`src/rtl/mul_div_unit_if.sv`:
```
// Execute-stage port bundle of the HI/LO multiply/divide unit.
// The pipeline drives through the master modport; the unit uses the slave modport.
interface mul_div_unit_if;
  logic        issue_en;
  logic [1:0]  MULT;
  logic [1:0]  DIV;
  logic [1:0]  MFHL;
  logic [1:0]  MTHL;
  logic        flush;
  logic [31:0] rs_value;
  logic [31:0] rt_value;
  logic        busy;
  logic        stall;
  logic [31:0] hl_rdata;

  modport master (
    output issue_en, MULT, DIV, MFHL, MTHL, flush, rs_value, rt_value,
    input  busy, stall, hl_rdata
  );

  modport slave (
    input  issue_en, MULT, DIV, MFHL, MTHL, flush, rs_value, rt_value,
    output busy, stall, hl_rdata
  );
endinterface

```
`src/rtl/mul_div_unit.sv`:
```
// HI/LO multiply/divide unit: 32-cycle restoring divide and shift-add multiply on magnitudes.
// Define MDU_FAST_MULT_EN to make multiply a single-cycle combinational operation.
module mul_div_unit (
  input  logic          clk,
  input  logic          rst,
  mul_div_unit_if.slave bus
);
  typedef enum logic {IDLE, RUN} state_e;
  typedef enum logic [1:0] {OP_DIV, OP_DIVU, OP_MULT, OP_MULTU} op_e;

  state_e      state_q, state_d;
  op_e         op_q, op_d, op_sel;
  logic [4:0]  cnt_q, cnt_d;
  logic [31:0] hi_q, hi_d, lo_q, lo_d;
  logic [31:0] opnd_q, opnd_d;       // |divisor| for divide, |multiplicand| for multiply
  logic [31:0] acc_hi_q, acc_hi_d;   // partial remainder / upper product
  logic [31:0] acc_lo_q, acc_lo_d;   // dividend->quotient / multiplier->lower product
  logic        neg_q, neg_d, rem_neg_q, rem_neg_d;

  logic        any_div, any_mult, sel_signed, issue_ok, start, run_start, mthl_ok, is_div;
  logic [31:0] rs_abs, rt_abs, step_hi, step_lo;
  logic [32:0] trial, sum;
  logic [63:0] prod;
`ifdef MDU_FAST_MULT_EN
  logic [63:0] fast_prod;
`endif

  function automatic logic [31:0] abs32(input logic [31:0] v, input logic sgn);
    return (sgn && v[31]) ? (32'd0 - v) : v;
  endfunction

  always_comb begin
    any_div  = |bus.DIV;
    any_mult = |bus.MULT;
    if (bus.DIV[0])       op_sel = OP_DIV;
    else if (bus.DIV[1])  op_sel = OP_DIVU;
    else if (bus.MULT[0]) op_sel = OP_MULT;
    else                  op_sel = OP_MULTU;
  end

  assign sel_signed = (op_sel == OP_DIV) || (op_sel == OP_MULT);
  assign rs_abs     = abs32(bus.rs_value, sel_signed);
  assign rt_abs     = abs32(bus.rt_value, sel_signed);
  assign issue_ok   = bus.issue_en && !bus.flush && (state_q == IDLE);
  assign start      = issue_ok && (any_div || any_mult);
  assign mthl_ok    = issue_ok && !start;
  assign is_div     = (op_q == OP_DIV) || (op_q == OP_DIVU);

`ifdef MDU_FAST_MULT_EN
  assign run_start = issue_ok && any_div;
  assign fast_prod = {{32{sel_signed & bus.rs_value[31]}}, bus.rs_value}
                   * {{32{sel_signed & bus.rt_value[31]}}, bus.rt_value};
`else
  assign run_start = start;
`endif

  // One iteration: restoring-divide trial subtract, or shift-add multiply step.
  always_comb begin
    trial = {acc_hi_q, acc_lo_q[31]} - {1'b0, opnd_q};
    sum   = {1'b0, acc_hi_q} + (acc_lo_q[0] ? {1'b0, opnd_q} : 33'd0);
    if (is_div) begin
      if (!trial[32]) begin
        step_hi = trial[31:0];
        step_lo = {acc_lo_q[30:0], 1'b1};
      end else begin
        step_hi = {acc_hi_q[30:0], acc_lo_q[31]};
        step_lo = {acc_lo_q[30:0], 1'b0};
      end
    end else begin
      step_hi = sum[32:1];
      step_lo = {sum[0], acc_lo_q[31:1]};
    end
    prod = {step_hi, step_lo};
  end

  always_comb begin
    // NOTE: every _d takes its held value first so no path through this block infers a latch.
    state_d   = state_q;
    op_d      = op_q;
    cnt_d     = cnt_q;
    hi_d      = hi_q;
    lo_d      = lo_q;
    opnd_d    = opnd_q;
    acc_hi_d  = acc_hi_q;
    acc_lo_d  = acc_lo_q;
    neg_d     = neg_q;
    rem_neg_d = rem_neg_q;
    case (state_q)
      IDLE: begin
        if (run_start) begin
          state_d   = RUN;
          op_d      = op_sel;
          cnt_d     = 5'd0;
          neg_d     = sel_signed && (bus.rs_value[31] ^ bus.rt_value[31]);
          rem_neg_d = sel_signed && bus.rs_value[31];
          acc_hi_d  = 32'd0;
          acc_lo_d  = any_div ? rs_abs : rt_abs;
          opnd_d    = any_div ? rt_abs : rs_abs;
        end
`ifdef MDU_FAST_MULT_EN
        else if (start) begin
          {hi_d, lo_d} = fast_prod;
        end
`endif
        else if (mthl_ok) begin
          if (bus.MTHL[1]) hi_d = bus.rs_value;
          if (bus.MTHL[0]) lo_d = bus.rs_value;
        end
      end
      RUN: begin
        if (bus.flush) begin
          state_d = IDLE;
        end else begin
          acc_hi_d = step_hi;
          acc_lo_d = step_lo;
          cnt_d    = cnt_q + 5'd1;
          if (cnt_q == 5'd31) begin
            state_d = IDLE;
            if (is_div) begin
              // A zero divisor runs the full length but leaves HI/LO untouched.
              if (opnd_q != 32'd0) begin
                lo_d = neg_q     ? (32'd0 - step_lo) : step_lo;
                hi_d = rem_neg_q ? (32'd0 - step_hi) : step_hi;
              end
            end else begin
              {hi_d, lo_d} = neg_q ? (64'd0 - prod) : prod;
            end
          end
        end
      end
      default: state_d = IDLE;
    endcase
  end

  always_ff @(posedge clk or posedge rst) begin
    if (rst) begin
      state_q   <= IDLE;
      op_q      <= OP_DIV;
      cnt_q     <= 5'd0;
      hi_q      <= 32'd0;
      lo_q      <= 32'd0;
      opnd_q    <= 32'd0;
      acc_hi_q  <= 32'd0;
      acc_lo_q  <= 32'd0;
      neg_q     <= 1'b0;
      rem_neg_q <= 1'b0;
    end else begin
      // NOTE: non-blocking updates so every flop samples the pre-edge value of the others.
      state_q   <= state_d;
      op_q      <= op_d;
      cnt_q     <= cnt_d;
      hi_q      <= hi_d;
      lo_q      <= lo_d;
      opnd_q    <= opnd_d;
      acc_hi_q  <= acc_hi_d;
      acc_lo_q  <= acc_lo_d;
      neg_q     <= neg_d;
      rem_neg_q <= rem_neg_d;
    end
  end

  assign bus.busy     = (state_q == RUN);
  assign bus.stall    = bus.busy && bus.issue_en && (|{bus.MULT, bus.DIV, bus.MFHL, bus.MTHL});
  assign bus.hl_rdata = bus.MFHL[1] ? hi_q : lo_q;
endmodule

```
`src/flat_wrapper.sv`:
```
// flat-port wrapper written by rule: the top's interface ports become plain ports
module mul_div_unit_flat 
  (clk, rst, bus_issue_en, bus_MULT, bus_DIV, bus_MFHL, bus_MTHL, bus_flush, bus_rs_value, bus_rt_value, bus_busy, bus_stall, bus_hl_rdata);
  mul_div_unit_if bus_i ();
  input  logic clk;
  input  logic rst;
  input wire logic [$bits(bus_i.issue_en)-1:0] bus_issue_en;
  input wire logic [$bits(bus_i.MULT)-1:0] bus_MULT;
  input wire logic [$bits(bus_i.DIV)-1:0] bus_DIV;
  input wire logic [$bits(bus_i.MFHL)-1:0] bus_MFHL;
  input wire logic [$bits(bus_i.MTHL)-1:0] bus_MTHL;
  input wire logic [$bits(bus_i.flush)-1:0] bus_flush;
  input wire logic [$bits(bus_i.rs_value)-1:0] bus_rs_value;
  input wire logic [$bits(bus_i.rt_value)-1:0] bus_rt_value;
  output wire logic [$bits(bus_i.busy)-1:0] bus_busy;
  output wire logic [$bits(bus_i.stall)-1:0] bus_stall;
  output wire logic [$bits(bus_i.hl_rdata)-1:0] bus_hl_rdata;
  assign bus_i.issue_en = bus_issue_en;
  assign bus_i.MULT = bus_MULT;
  assign bus_i.DIV = bus_DIV;
  assign bus_i.MFHL = bus_MFHL;
  assign bus_i.MTHL = bus_MTHL;
  assign bus_i.flush = bus_flush;
  assign bus_i.rs_value = bus_rs_value;
  assign bus_i.rt_value = bus_rt_value;
  assign bus_busy = bus_i.busy;
  assign bus_stall = bus_i.stall;
  assign bus_hl_rdata = bus_i.hl_rdata;
  mul_div_unit u_core (.clk(clk), .rst(rst), .bus(bus_i));
endmodule
```
`config.mk`:
```
export PLATFORM = ihp-sg13g2
export DESIGN_NAME = mul_div_unit_flat
export DESIGN_NICKNAME = d
export VERILOG_FILES = /design/src/rtl/mul_div_unit_if.sv /design/src/rtl/mul_div_unit.sv /design/src/flat_wrapper.sv
export SDC_FILE = /design/constraint.sdc
export NUM_CORES = 1
export LEC_CHECK = 0
export BUFFER_PORTS_ARGS = -buffer_cell sg13g2_buf_2
export CORE_ASPECT_RATIO = 1.75
export CORE_UTILIZATION = 40
export CTS_BUF_LIST = sg13g2_buf_8 sg13g2_buf_16
export DETAILED_ROUTE_END_ITERATION = 12
export PLACE_DENSITY = 0.63
export SLEW_MARGIN = 20
export SYNTH_ARGS = -nofsm -noshare
export SYNTH_HDL_FRONTEND = slang
export SYNTH_SLANG_ARGS = --single-unit
```
`constraint.sdc`:
```
create_clock -name clk -period 4.93 [get_ports clk]
set_input_delay 0.986 -clock clk [delete_from_list [all_inputs] [get_ports clk]]
set_output_delay 0.986 -clock clk [all_outputs]
set_load 0.01 [all_outputs]
```
# --- Word-level counts from Yosys, hierarchy flattened ---
# Cells that the tools add are included.
op_classes:
  n_addsub: 8
  mul: 0
  n_div: 0
  n_lt_le_gt_ge: 0
  n_eq_ne: 11
  n_shift: 0
  mux: 45
  bitwise: 2
  reduce_logical: 24
op_table:
  columns: ["operator", "count"]
  rows:
  - ["$mux 32", 29]
  - ["$pmux 32 s2", 4]
  - ["$sub 1x32->32 const A", 4]
  - ["$mux 64", 1]
  - ["$sub 1x64->64 const A", 1]
  - ["$add 32x33->33", 1]
  - ["$sub 33x32->33", 1]
  - ["$reduce_bool 32->1", 1]
  - ["$reduce_and 6->1", 2]
  - ["$mux 5", 2]
  - ["$ne 2x2->1 const B", 5]
  - ["$pmux 5 s2", 1]
  - ["$logic_and 1x1->1", 9]
  - ["$reduce_or 8->1", 1]
  - ["$add 5x1->5 const B", 1]
  - ["$eq 5x5->1 const B", 1]
  - ["$mux 1", 5]
  - ["$logic_not 2->1", 2]
  - ["$mux 2", 2]
  - ["$ne 2x1->1 const B", 2]
  - ["$reduce_and 2->1", 2]
  - ["$reduce_or 2->1", 2]
  - ["$logic_or 1x1->1", 3]
  - ["$ne 3x3->1 const B", 1]
  - ["6 further kinds", 7]
totals:
  register_bits: 170
  latchBits: 0
  mem_bits_rw: 0
  mem_bits_ro: 0
  inputBits: 76
  out_inout_bits: 34
  n_memories: 0

# --- Logic depth before layout (Yosys ltp) ---
# Gate-level depths: netlist of run 1.
logic_depth:
  depth_word: 10
  ltp_mapped: 26
  mapped_depth_nobuf: 17

# --- Least setup slack after synthesis of run 1 ---
# No wires, ideal clock.
synth_path:
  path_type: "input port to flip-flop"
  startpoint: "input bus_rt_value[1]"
  endpoint: "register u_core.acc_lo_q[29]"
  setup_time_ns: 0.122
  arrival_ns: 3.318
  required_ns: 4.808
  path_slack_ns: 1.490
  cell_stages: 20
  path_buffers: 3
  path_cell_list: "buf_2 > nor4_2 > nand4_1 > or4_1 > buf_1 > or4_1 > buf_2 > nor4_2 > nand2b_1 > nor2_1 > nand2b_1 > nor4_2 > nand2b_1 > or4_1 > or2_1 > o21ai_1 > xor2_1 > mux2_1 > a21oi_1 > mux2_1"
synth_between:
  elab_chain_len: 5
synth_rtl:
  columns: ["item", "line_no", "source"]
  rows:
  - ["start, declared", "flat_wrapper.sv:14", "input wire logic [$bits(bus_i.rt_value)-1:0] bus_rt_value;"]
  - ["$sub 1x32->32", "mul_div_unit.sv:29", "return (sgn && v[31]) ? (32'd0 - v) : v;"]
  - ["$mux 32", "mul_div_unit.sv:29", null]
  - ["$mux 32", "mul_div_unit.sv:97", "acc_lo_d = any_div ? rs_abs : rt_abs;"]
  - ["$mux 32", "mul_div_unit.sv:90", "if (run_start) begin"]
  - ["$pmux 32 s2", "mul_div_unit.sv:88", "case (state_q)"]
  - ["end signal, assigned", "mul_div_unit.sv:156", "acc_lo_q <= acc_lo_d;"]
  - ["end, declared", "mul_div_unit.sv:17", "logic [31:0] acc_lo_q, acc_lo_d;"]
# Every way passes these cells. The select of a mux whose other input is x is not followed.
# A chain may end at the register's enable or synchronous reset.

# --- Worst setup path after layout of run 1 ---
layout_path:
  startpoint: "register u_core.acc_hi_q[4]"
  endpoint: "register u_core.hi_q[27]"
layout_between:
  elab_chain_len: 10
layout_rtl:
  columns: ["item", "line_no", "source"]
  rows:
  - ["start, declared", "mul_div_unit.sv:16", "logic [31:0] acc_hi_q, acc_hi_d;"]
  - ["start signal, assigned", "mul_div_unit.sv:155", "acc_hi_q <= acc_hi_d;"]
  - ["$sub 33x32->33", "mul_div_unit.sv:59", "trial = {acc_hi_q, acc_lo_q[31]} - {1'b0, opnd_q};"]
  - ["$mux 32", "mul_div_unit.sv:62", "if (!trial[32]) begin"]
  - ["$mux 32", "mul_div_unit.sv:61", "if (is_div) begin"]
  - ["$sub 1x32->32", "mul_div_unit.sv:123", "hi_d = rem_neg_q ? (32'd0 - step_hi) : step_hi;"]
  - ["$mux 32", "mul_div_unit.sv:123", null]
  - ["$mux 32", "mul_div_unit.sv:121", "if (opnd_q != 32'd0) begin"]
  - ["$mux 32 (*)", "mul_div_unit.sv:119", "if (is_div) begin"]
  - ["$mux 32 (*)", "mul_div_unit.sv:117", "if (cnt_q == 5'd31) begin"]
  - ["$mux 32 (*)", "mul_div_unit.sv:111", "if (bus.flush) begin"]
  - ["$pmux 32 s2 (*)", "mul_div_unit.sv:88", null]
  - ["end signal, assigned", "mul_div_unit.sv:152", "hi_q <= hi_d;"]
  - ["end, declared", "mul_div_unit.sv:14", "logic [31:0] hi_q, hi_d, lo_q, lo_d;"]
# Mark *: on every way between the ends. The rest lies on a longest branch, timed or not. The select of a mux whose other input is x is not followed.

==> results by group, run 1 <==
Run status
  • Outcome: finished, violations left
  • Violated checks: fanout limit

Clock network
  • Max Buffers Root-to-Sink: 3
  • Post_cts resized: 0
  • Post-CTS Hold Fix Bufs: 0
  • Clk slew on worst S/H paths: around 0.02 ns
  • Number of post-CTS setup repair buffers: 0
  • Clock tree sinks: around 170
  • Worst-Skew Late Latency: roughly 0.3 ns
  • TritonCTS clock tree: done
  • CTS Buf Count: ~50
  • Root Buffer: buf_16
  • H-tree levels: 5

Floorplanning
  • # Taps: 0
  • I/O pins: 110
  • Die Y: ~420 µm
  • Die width: ~250 µm
  • Core box area: ~84000 µm²
  • Initial Util: 40.3%
  • Die ar.: 107000 µm²
  • # rows: just over 100

Logic synthesis
  • Synth area leaders: dfrbpq_1, mux2_1, o21ai_1
  • Post-synthesis register bit count: approximately 170
  • Synthesized Nets: around 2700
  • Synth Cell Area: ~34000 µm²
  • Yosys warns: 1
  • Cells after synthesis: about 2700
  • Area share of the largest cell type after synthesis: 24.6%
  • Avg Inst Size Synth: about 13 µm²
  • Post-synthesis sequential area ratio: roughly 25%
  • Distinct cells, synth: 40
  • Ys flop type: dfrbpq_1
  • Area leader, netlist: dfrbpq_1

Place
  • Cells after DPL: 2707
  • Dpl ws: ~0.47 ns
  • Placed cell area: approximately 33000 µm²
  • Gpl congestion: 0.531
  • Dpl hpwl: 75000 µm
  • PortBufs: between 100 and 150

Cells and area
  • Fin cells: 2765
  • Design area: around 36000 µm²
  • Share of cells above drive strength 1: between 7 and 8%
  • Fin nets: approximately 2800
  • Final core utilization: a little over two fifths
  • ANT cells: 0
  • Syn-to-layout area delta: 5.95%

Critical path
  • Crit Path Class: register to register
  • Worst-path cell chain: nand2b_1 > nand3_1 > o21ai_1 > a22oi_1 > nand2_2 > a221oi_1 > buf_1 > xnor2_1 > buf_1 > a21oi_2 > nor4_2 > and4_1 > and3_2 > nor2b_2 > and2_1 > nand4_1 > o21ai_1 > mux2_1 > mux2_1
  • CP peak stage delay: ~0.36 ns
  • CP Capture Type: register
  • Delay-heaviest family, CP: simple AND/OR/NAND/NOR gates
  • CP Launch Point: u_core.acc_hi_q[4]
  • Critical Path RT: 5.11 ns
  • Maximum fanout along the worst path: 8
  • Crit path DAT: about 4.6 ns
  • R2r startpoint: u_core.acc_hi_q[4]
  • Type of origin of the critical path: register
  • Crit path buf inv count: 2
  • Worst path slowest cell: a221oi_1

Drt
  • Starting DRT DRC Count: about 1700
  • Drt pass-1 iters: 5
  • Antenna Nets Post-Route: 0
  • Vias: 19900
  • WL/cell: between 30 and 40 µm
  • WL final: 90100 µm
  • DRC Markers: 0
  • DR vias/cell: between 7 and 8

Flow run
  • Max Cap Violations: 0

Worst hold path
  • Hold Crit Class: register to register
  • Hold_sp: u_core.hi_q[5]

Power
  • Lkg Pwr: about 3200 nW
  • Peak supply drop: roughly 11000 µV
  • Power per Cell Area: between 200 and 300 nW/µm²
  • Overall Power: between 8 and 9 mW

Timing
  • Fin. Hold Viols: 0
  • RSZ-0062 raised after global routing: no
  • Tcrit/Tclk final: about nine tenths
  • Fmax achieved: ~230 MHz
  • Clk_skew: about 0.013 ns
  • Fin. max-slew vios: 0
  • Worst Tran Pin Value: between 0.7 and 0.8 ns
  • Pins over their fanout limit: 1
  • Slew HR: around 70%
  • Final setup margin: slightly below 0.5 ns
  • Setup TNS: 0 ns
  • Final worst path period need: between 4 and 5 ns
  • Final setup violation count: 0
  • WHS: approximately 0.29 ns

Global route
  • Gr usage total: 10.9%
  • Largest net degree at the start of global routing: 17
  • Vias in the first global route: between 15000 and 20000
  • Initial antenna violation count: 0
  • Total global routing overflow: 0
  • First-pass GRT wire length: roughly 130000 µm
[cells by family (layout without fill, tap and decap cells)]
| group | count (synthesis) | after routing | share of synthesized area [%] |
|---|---|---|---|
| AO/OA/AOI/OAI | 663 | 663 | 19.4 |
| flip-flops | 169 | 169 | 24.6 |
| XOR/XNOR | 232 | 232 | 10.0 |
| multiplexers | 146 | 146 | 7.87 |
| buffers and inverters | 419 | 515 | 10.8 |
| AND/OR/NAND/NOR | 1040 | 1040 | 27.4 |
[synthesized netlist by cell type, drive strengths merged (60+ instances only)]
| master | count |
|---|---|
| mux2 | 146 |
| nand2 | 275 |
| dfrbpq | 169 |
| nor3 | 60 |
| buf | 340 |
| inv | 79 |
| nor2 | 261 |
| a21oi | 251 |
| nand3 | 63 |
| nor2b | 79 |
| o21ai | 280 |
| xnor2 | 160 |
| xor2 | 72 |
[area by class of cell]
| class | count | area (µm²) |
|---|---|---|
| Clock buffer | 49 | 2220 |
| Clock inverter | 9 | 49.0 |
| Fill cell | 5251 | 47900 |
| Inverter | 79 | 434 |
| Multi-Input combinational cell | 2081 | 21800 |
| Sequential cell | 169 | 8280 |
| Timing Repair Buffer | 378 | 2940 |
[worst paths after layout]
kind	endpoint	slack (ns)	cells past startpoint
setup / recovery	u_core.hi_q[27]	0.49	19
hold / removal	u_core.hi_q[5]	0.29	2
setup reg to reg	u_core.hi_q[27]	0.49	19
hold reg to reg	u_core.hi_q[5]	0.29	2
max in group asynchronous	u_core.op_q[1]	2.69	6
min in group asynchronous	u_core.hi_q[16]	1.13	2
[worst min-delay path, cell delays in order, from the launching register on]
cell and delay [ns]:
dfrbpq_1 0.18, nand2_1 0.04, o21ai_1 0.04
[sequential cells by signal (all words and copies together), names as in the netlist, 5 cells and up]
name and count:
u_core.opnd_q 32, u_core.cnt_q 5, u_core.acc_hi_q 32, u_core.acc_lo_q 32, u_core.lo_q 32, u_core.hi_q 32
[cell usage in the layout (no fill, tap or decap), types with 13 or more instances in the layout]
cell,n
and2_1,47
and3_1,20
a21o_1,44
buf_2,111
inv_1,86
buf_1,267
nor3_1,52
dfrbpq_1,169
a21oi_1,246
or3_1,29
xnor2_1,160
or2_1,25
nor2b_1,77
and4_1,20
buf_16,49
nand3_1,63
nand2b_1,56
a22oi_1,42
nand3b_1,13
nand4_1,33
nand2_1,274
or4_1,18
nor4_1,28
o21ai_1,280
nor2_1,259
a221oi_1,45
xor2_1,72
mux2_1,146
[routing by layer]
metal / routed length, µm / GRT usage, % / vias to the layer above
Metal1: - / - / 9370
Metal2: 47300 / 30.3 / 9336
Metal3: 33000 / 13.8 / 1157
Metal4: 9760 / 1.57 / 12
Metal5: 73 / 0 / -
[report_power, final]
part,internal (mW),switching (mW)
combinational,1.61,2.74
clock,1.45,0.588
sequential,2.33,0.247
total,5.38,3.58
Note: power is estimated with default switching activity, not from simulation.
==> inputs of run 2 (changes only) <==
- ABC_AREA: not set -> 1
==> run 2 against run 1 <==
Compared with the run above:
- the flow still finishes with violations (fanout limit)
- clock power hardly changed
- non-clock buffer count shrank 50
- area after synthesis decreased by 11%
- count of clock-buffer cells in the layout did not move
- hold slack better by 0.0051 ns
- critical endpoint is now u_core.hi_q[5]
- largest cell class unchanged
==> results by group, run 2 <==
Global route
  • Total global routing overflow: 0
  • First-pass GRT wire length: 130000 µm
  • Gr usage total: around an eighth
  • Vias in the first global route: roughly 17000
  • Largest net degree at the start of global routing: 17
  • Initial antenna violation count: 0

Logic synthesis
  • Post-synthesis sequential area ratio: around 28%
  • Distinct cells, synth: 39
  • Area share of the largest cell type after synthesis: roughly 28%
  • Yosys warns: 1
  • Post-synthesis xor/xnor area fraction: between 5 and 6%
  • Compound-Gate Fraction of Synth Area: between 10% and 20%
  • Synth Cell Area: ~30000 µm²
  • Most common library cells after synthesis: nand2_1, inv_1, nor2_1, a21oi_1, o21ai_1
  • Post-synthesis register bit count: approximately 170
  • Synth area leaders: dfrbpq_1, nand2_1, a21oi_1
  • Synthesized Nets: between 2000 and 3000
  • Mux contribution to synthesized area: 0.182%
  • Ys flop type: dfrbpq_1
  • Avg Inst Size Synth: between 10 and 15 µm²
  • Top-count cell post-synth: nand2_1
  • Combinational family with the most area after synthesis: simple AND/OR/NAND/NOR gates
  • Cells after synthesis: 2600
  • Area leader, netlist: dfrbpq_1
  • Simple-gate share of the synthesized area: between 30% and 40%

Clock network
  • Post-CTS Hold Fix Bufs: 0
  • CTS Buf Count: roughly 50
  • Max Buffers Root-to-Sink: 3
  • H-tree levels: 5
  • TritonCTS clock tree: done
  • Worst-Skew Late Latency: around 0.30 ns
  • Clk slew on worst S/H paths: about 0.020 ns
  • Root Buffer: buf_16
  • Clock tree sinks: around 170

Timing
  • Slew HR: 69.5%
  • Pins over their fanout limit: 1
  • Setup TNS: 0 ns
  • Final setup margin: approximately 0.28 ns
  • Fmax achieved: between 200 and 250 MHz
  • Fin. max-slew vios: 0
  • Final worst path period need: 4.65 ns
  • RSZ-0062 raised after global routing: no
  • Fin. Hold Viols: 0
  • WHS: slightly below 0.3 ns
  • Worst Tran Pin Value: about 0.76 ns
  • Clk_skew: between 0.01 and 0.015 ns
  • Final setup violation count: 0
  • Tcrit/Tclk final: a little over nine tenths

Run status
  • Violated checks: fanout limit
  • Outcome: finished, violations left

Place
  • Dpl hpwl: 75100 µm
  • Dpl ws: roughly 0.36 ns
  • PortBufs: around 110
  • Gpl congestion: 0.709
  • Placed cell area: around 30000 µm²

Power
  • Power per Cell Area: around 280 nW/µm²
  • Int Pwr: about 5.2 mW
  • Comb power frac: around 47%
  • Clk pwr share: 22.6%
  • Reg power frac: 30.4%
  • Net Sw Power: 3.69 mW
  • Peak supply drop: 8860 µV
  • Sw frac: ~41%
  • Lkg Pwr: 2730 nW
  • Overall Power: 8.94 mW

Critical path
  • R2R depth: 40
  • Type of origin of the critical path: register
  • Crit path DAT: 4.82 ns
  • CP Capture Type: register
  • Critical Path RT: between 5 and 6 ns
  • CP peak stage delay: about 0.33 ns
  • Crit path top cell by count: nand2_2
  • Worst path slowest cell: nand3_1
  • Crit path buf inv count: 3
  • Delay-heaviest family, CP: simple AND/OR/NAND/NOR gates
  • Crit Path Class: register to register
  • Cell depth of the worst setup path: 40
  • Maximum fanout along the worst path: 5

Drt
  • DR vias/cell: roughly 6.6
  • Antenna Nets Post-Route: 0
  • Starting DRT DRC Count: between 1500 and 2000
  • WL/cell: 31.7 µm
  • Vias: between 15000 and 20000
  • Drt pass-1 iters: 5
  • DRC Markers: 0
  • WL final: between 80000 and 90000 µm

Cells and area
  • Share of cells above drive strength 1: 11.2%
  • Design area: about 32000 µm²
  • Fin nets: 2866
  • Syn-to-layout area delta: 8.26%
  • Most frequent cells in the layout: nand2_1, inv_1, nor2_1
  • FILL cells: 4773
  • Commonest non-fill, non-tap cell in the layout: nand2_1
  • ANT cells: 0

Flow run
  • Max Cap Violations: 0

Floorplanning
  • Initial Util: between 40 and 50%
  • I/O pins: 110
  • Core box area: between 70000 and 80000 µm²
  • Die width: roughly 240 µm
  • Die Y: between 300 and 400 µm
  • # Taps: 0
  • Die ar.: roughly 96000 µm²
  • # rows: 95

Worst hold path
  • Hold Path Stages: 2
  • Hold Crit Class: register to register
[run 2: cell types whose count changed in the layout (fill, tap and decap cells not counted), moves of 37 or more]
cell / change
mux2_1: -143
o21ai_1: -80
nand2_2: +68
nor2b_1: -37
buf_1: -60
nand2_1: +240
inv_1: +230
xnor2_1: -65
nand3_1: +110
xor2_1: -58
[run 2: repair_timing]
item,CTS,global route
setup endpoints to repair,0,1
endpoints found under the hold margin,0,0
setup buffers,0,2
gates resized for setup,0,0
[run 2: final cells by class]
| cell class | instances | area [µm²] | share of cell area (%) |
|---|---|---|---|
| Clock buffer | 49 | 2220 | 6.88 |
| Inverter | 337 | 1930 | 5.96 |
| Sequential cell | 169 | 8280 | 25.6 |
| Multi-Input combinational cell | 1905 | 17200 | 53.3 |
| Clock inverter | 9 | 49.0 | 0.152 |
| Timing Repair Buffer | 328 | 2620 | 8.10 |
[run 2: through the flow]
step	cells	utilization (%)
after floorplan	2600	-
after global placement	2737	40.6
after detailed placement	2737	40.6
after CTS	2795	43.7
after global routing	2797	43.7
final	2797	43.7
[run 2: layer usage]
| layer | GRT usage (%) | wire, µm | vias to the layer above |
|---|---|---|---|
| Metal4 | 2.93 | 11400 | 57 |
| Metal2 | 30.2 | 42500 | 8524 |
| Metal3 | 16.7 | 34400 | 1069 |
| Metal5 | 0 | 276 | - |
| Metal1 | - | - | 8876 |
[run 2: worst reg2reg max path, delay by kind of cell (launching register included)]
family                 cells  stage delay (ns)
DFF                        1             0.29
and+or+nand+nor           32             2.87
AOI/OAI and AO/OA          5             1.00
buffers and inverters      3             0.35
[run 2: cell families (layout without fill, tap and decap cells)]
kind of cell | after synthesis | count (layout)
AO/OA/AOI/OAI | 537 | 537
flip-flops | 169 | 169
buffers and inverters | 526 | 723
XOR/XNOR | 109 | 109
multiplexers | 3 | 3
AND/OR/NAND/NOR | 1256 | 1256
[run 2: worst paths after layout]
path	end	start	slack, ns
setup reg to reg	u_core.hi_q[5]	u_core.acc_hi_q[0]	0.28
setup / recovery	u_core.hi_q[5]	u_core.acc_hi_q[0]	0.28
max in group asynchronous	u_core.acc_lo_q[27]	rst	2.65
hold / removal	u_core.acc_hi_q[30]	u_core.acc_hi_q[30]	0.29
min in group asynchronous	u_core.lo_q[20]	rst	1.31
hold reg to reg	u_core.acc_hi_q[30]	u_core.acc_hi_q[30]	0.29
[run 2: power groups by stage]
stage               clock [mW]  sequential, mW  combinational [mW]
finish                    2.02            2.71                4.21
global route              2.08            2.75                4.60
CTS                       2.01            2.71                4.11
detailed placement           0            2.72                4.09
global placement             0            2.71                4.06
floorplan                    0            2.61                3.21
==> inputs of run 3 (changes only) <==
- CAP_MARGIN: not set -> 10
- CORE_UTILIZATION: 40 -> 45
- PLACE_DENSITY: 0.63 -> 0.69
- SETUP_SLACK_MARGIN: not set -> 0.1
==> run 3 against run 2 <==
Compared with the run above:
- non-clock buffer count down 15
- clock power about the same
- die area is 9.8% lower
- sequential power is essentially flat
- worst setup slack improved by 0.22 ns
- the run still ends with fanout limit unresolved
- highest routed layer unchanged
- first-iteration DRC count fell by 4.5%
- clock skew grew 0.0040 ns
- sequential cell count is the same
==> results by group, run 3 (synthesis results as in run 2) <==
Timing
  • WHS: a little under 0.3 ns
  • Clk_skew: approximately 0.019 ns
  • Final setup margin: a little under 0.5 ns
  • Worst Tran Pin Value: slightly above 0.6 ns
  • Pins over their fanout limit: 1
  • Fin. Hold Viols: 0
  • Final worst path period need: around 4.4 ns
  • RSZ-0062 raised after global routing: no
  • Slew HR: roughly 76%
  • Tcrit/Tclk final: between 90 and 100%
  • Final setup violation count: 0
  • Fin. max-slew vios: 0
  • Setup TNS: 0 ns
  • Fmax achieved: 225 MHz

Run status
  • Violated checks: fanout limit
  • Outcome: finished, violations left

Drt
  • DR WL Metal3: roughly 33000 µm
  • DRC Markers: 0
  • Antenna Nets Post-Route: 0
  • WL final: roughly 86000 µm
  • Drt pass-1 iters: 5
  • Metal4 routed WL: about 12000 µm
  • WL Metal2: between 40000 and 50000 µm
  • Starting DRT DRC Count: about 1700
  • Vias: between 15000 and 20000
  • DR vias/cell: around 6.7
  • WL/cell: about 31 µm

Clock network
  • CTS Buf Count: between 40 and 50
  • Worst-Skew Late Latency: just over 0.3 ns
  • H-tree levels: 5
  • Max Buffers Root-to-Sink: 3
  • Clk slew on worst S/H paths: about 0.020 ns
  • Clock tree sinks: 169
  • Post-CTS Hold Fix Bufs: 0
  • Root Buffer: buf_16
  • TritonCTS clock tree: done

Power
  • Overall Power: around 8.8 mW
  • Power per Cell Area: roughly 270 nW/µm²
  • Peak supply drop: 8920 µV
  • Lkg Pwr: roughly 2200 nW

Global route
  • Vias in the first global route: 17200
  • Largest net degree at the start of global routing: 17
  • Gr usage total: 12.9%
  • Total global routing overflow: 0
  • First-pass GRT wire length: approximately 130000 µm
  • Initial antenna violation count: 0

Critical path
  • CP Capture Type: register
  • Crit path DAT: 4.61 ns
  • Crit Path Class: register to register
  • Type of origin of the critical path: register
  • CP Launch Point: u_core.acc_hi_q[0]
  • Crit path top cell by count: nand2_2
  • Critical Path RT: approximately 5.1 ns
  • Maximum fanout along the worst path: 5
  • R2r startpoint: u_core.acc_hi_q[0]
  • CP peak stage delay: roughly 0.3 ns
  • Worst path slowest cell: dfrbpq_1

Cells and area
  • Fin cells: between 2000 and 3000
  • Final core utilization: about half
  • Syn-to-layout area delta: 7.83%
  • Most frequent cells in the layout: nand2_1, inv_1, nor2_1
  • Share of cells above drive strength 1: between 10 and 15%
  • Commonest non-fill, non-tap cell in the layout: nand2_1
  • ANT cells: 0
  • FILL cells: roughly 4100
  • Fin nets: 2851
  • Design area: between 30000 and 40000 µm²

Place
  • Placed cell area: between 20000 and 30000 µm²
  • Dpl ws: 0.394 ns
  • PortBufs: 109
  • Cells after DPL: approximately 2700
  • Dpl hpwl: 72100 µm
  • Gpl congestion: roughly 0.65

Floorplanning
  • # Taps: 0
  • I/O pins: 110
  • Die ar.: roughly 86000 µm²
  • # rows: slightly below 90
  • Die Y: roughly 380 µm
  • Core box area: about 65000 µm²
  • Die width: around 230 µm
  • Initial Util: between 40 and 50%

Worst hold path
  • Hold Crit Class: register to register
  • Hold_sp: u_core.acc_hi_q[30]

Flow run
  • Max Cap Violations: 0
[run 3: worst max-delay path, delay by kind of cell (launching register included)]
family | cells | cell delay [ns]
AOI/OAI and AO/OA | 8 | 1.10
buffers and inverters | 2 | 0.21
and+or+nand+nor | 31 | 2.70
DFF | 1 | 0.30
[run 3: final timing paths]
check	cells after the start	end	slack (ns)
max in group asynchronous	7	u_core.hi_q[26]	2.52
hold reg to reg	2	u_core.acc_hi_q[30]	0.29
setup / recovery	41	u_core.hi_q[21]	0.49
hold / removal	2	u_core.acc_hi_q[30]	0.29
min in group asynchronous	2	u_core.lo_q[7]	1.05
setup reg to reg	41	u_core.hi_q[21]	0.49
[run 3: per-layer routing]
metal   share of wire, %  global-route usage, %  vias to the layer above
Metal5              0.16                      0                        -
Metal4                14                   2.44                       24
Metal3                39                   17.8                     1154
Metal2                48                   32.8                     8636
Metal1                 -                      -                     8844
[run 3: timing repair]
action / CTS / global route
gates resized for setup: 0 / 2
setup buffers: 0 / 0
endpoints found under the setup margin: 0 / 3
[run 3: where the power goes]
part           internal, mW  total [mW]  switching [mW]
clock                  1.44        2.00           0.558
sequential             2.47        2.71           0.243
combinational          1.30        4.09            2.79
[run 3: final cells by class]
cell class / count / area (µm²) / share of cell area [%]
timing repair buffer: 313 / 2480 / 7.71
clock inverter: 9 / 49.0 / 0.152
multi-input combinational: 1905 / 17200 / 53.5
inverter: 337 / 1930 / 5.98
sequential: 169 / 8280 / 25.7
clock buffer: 49 / 2220 / 6.90
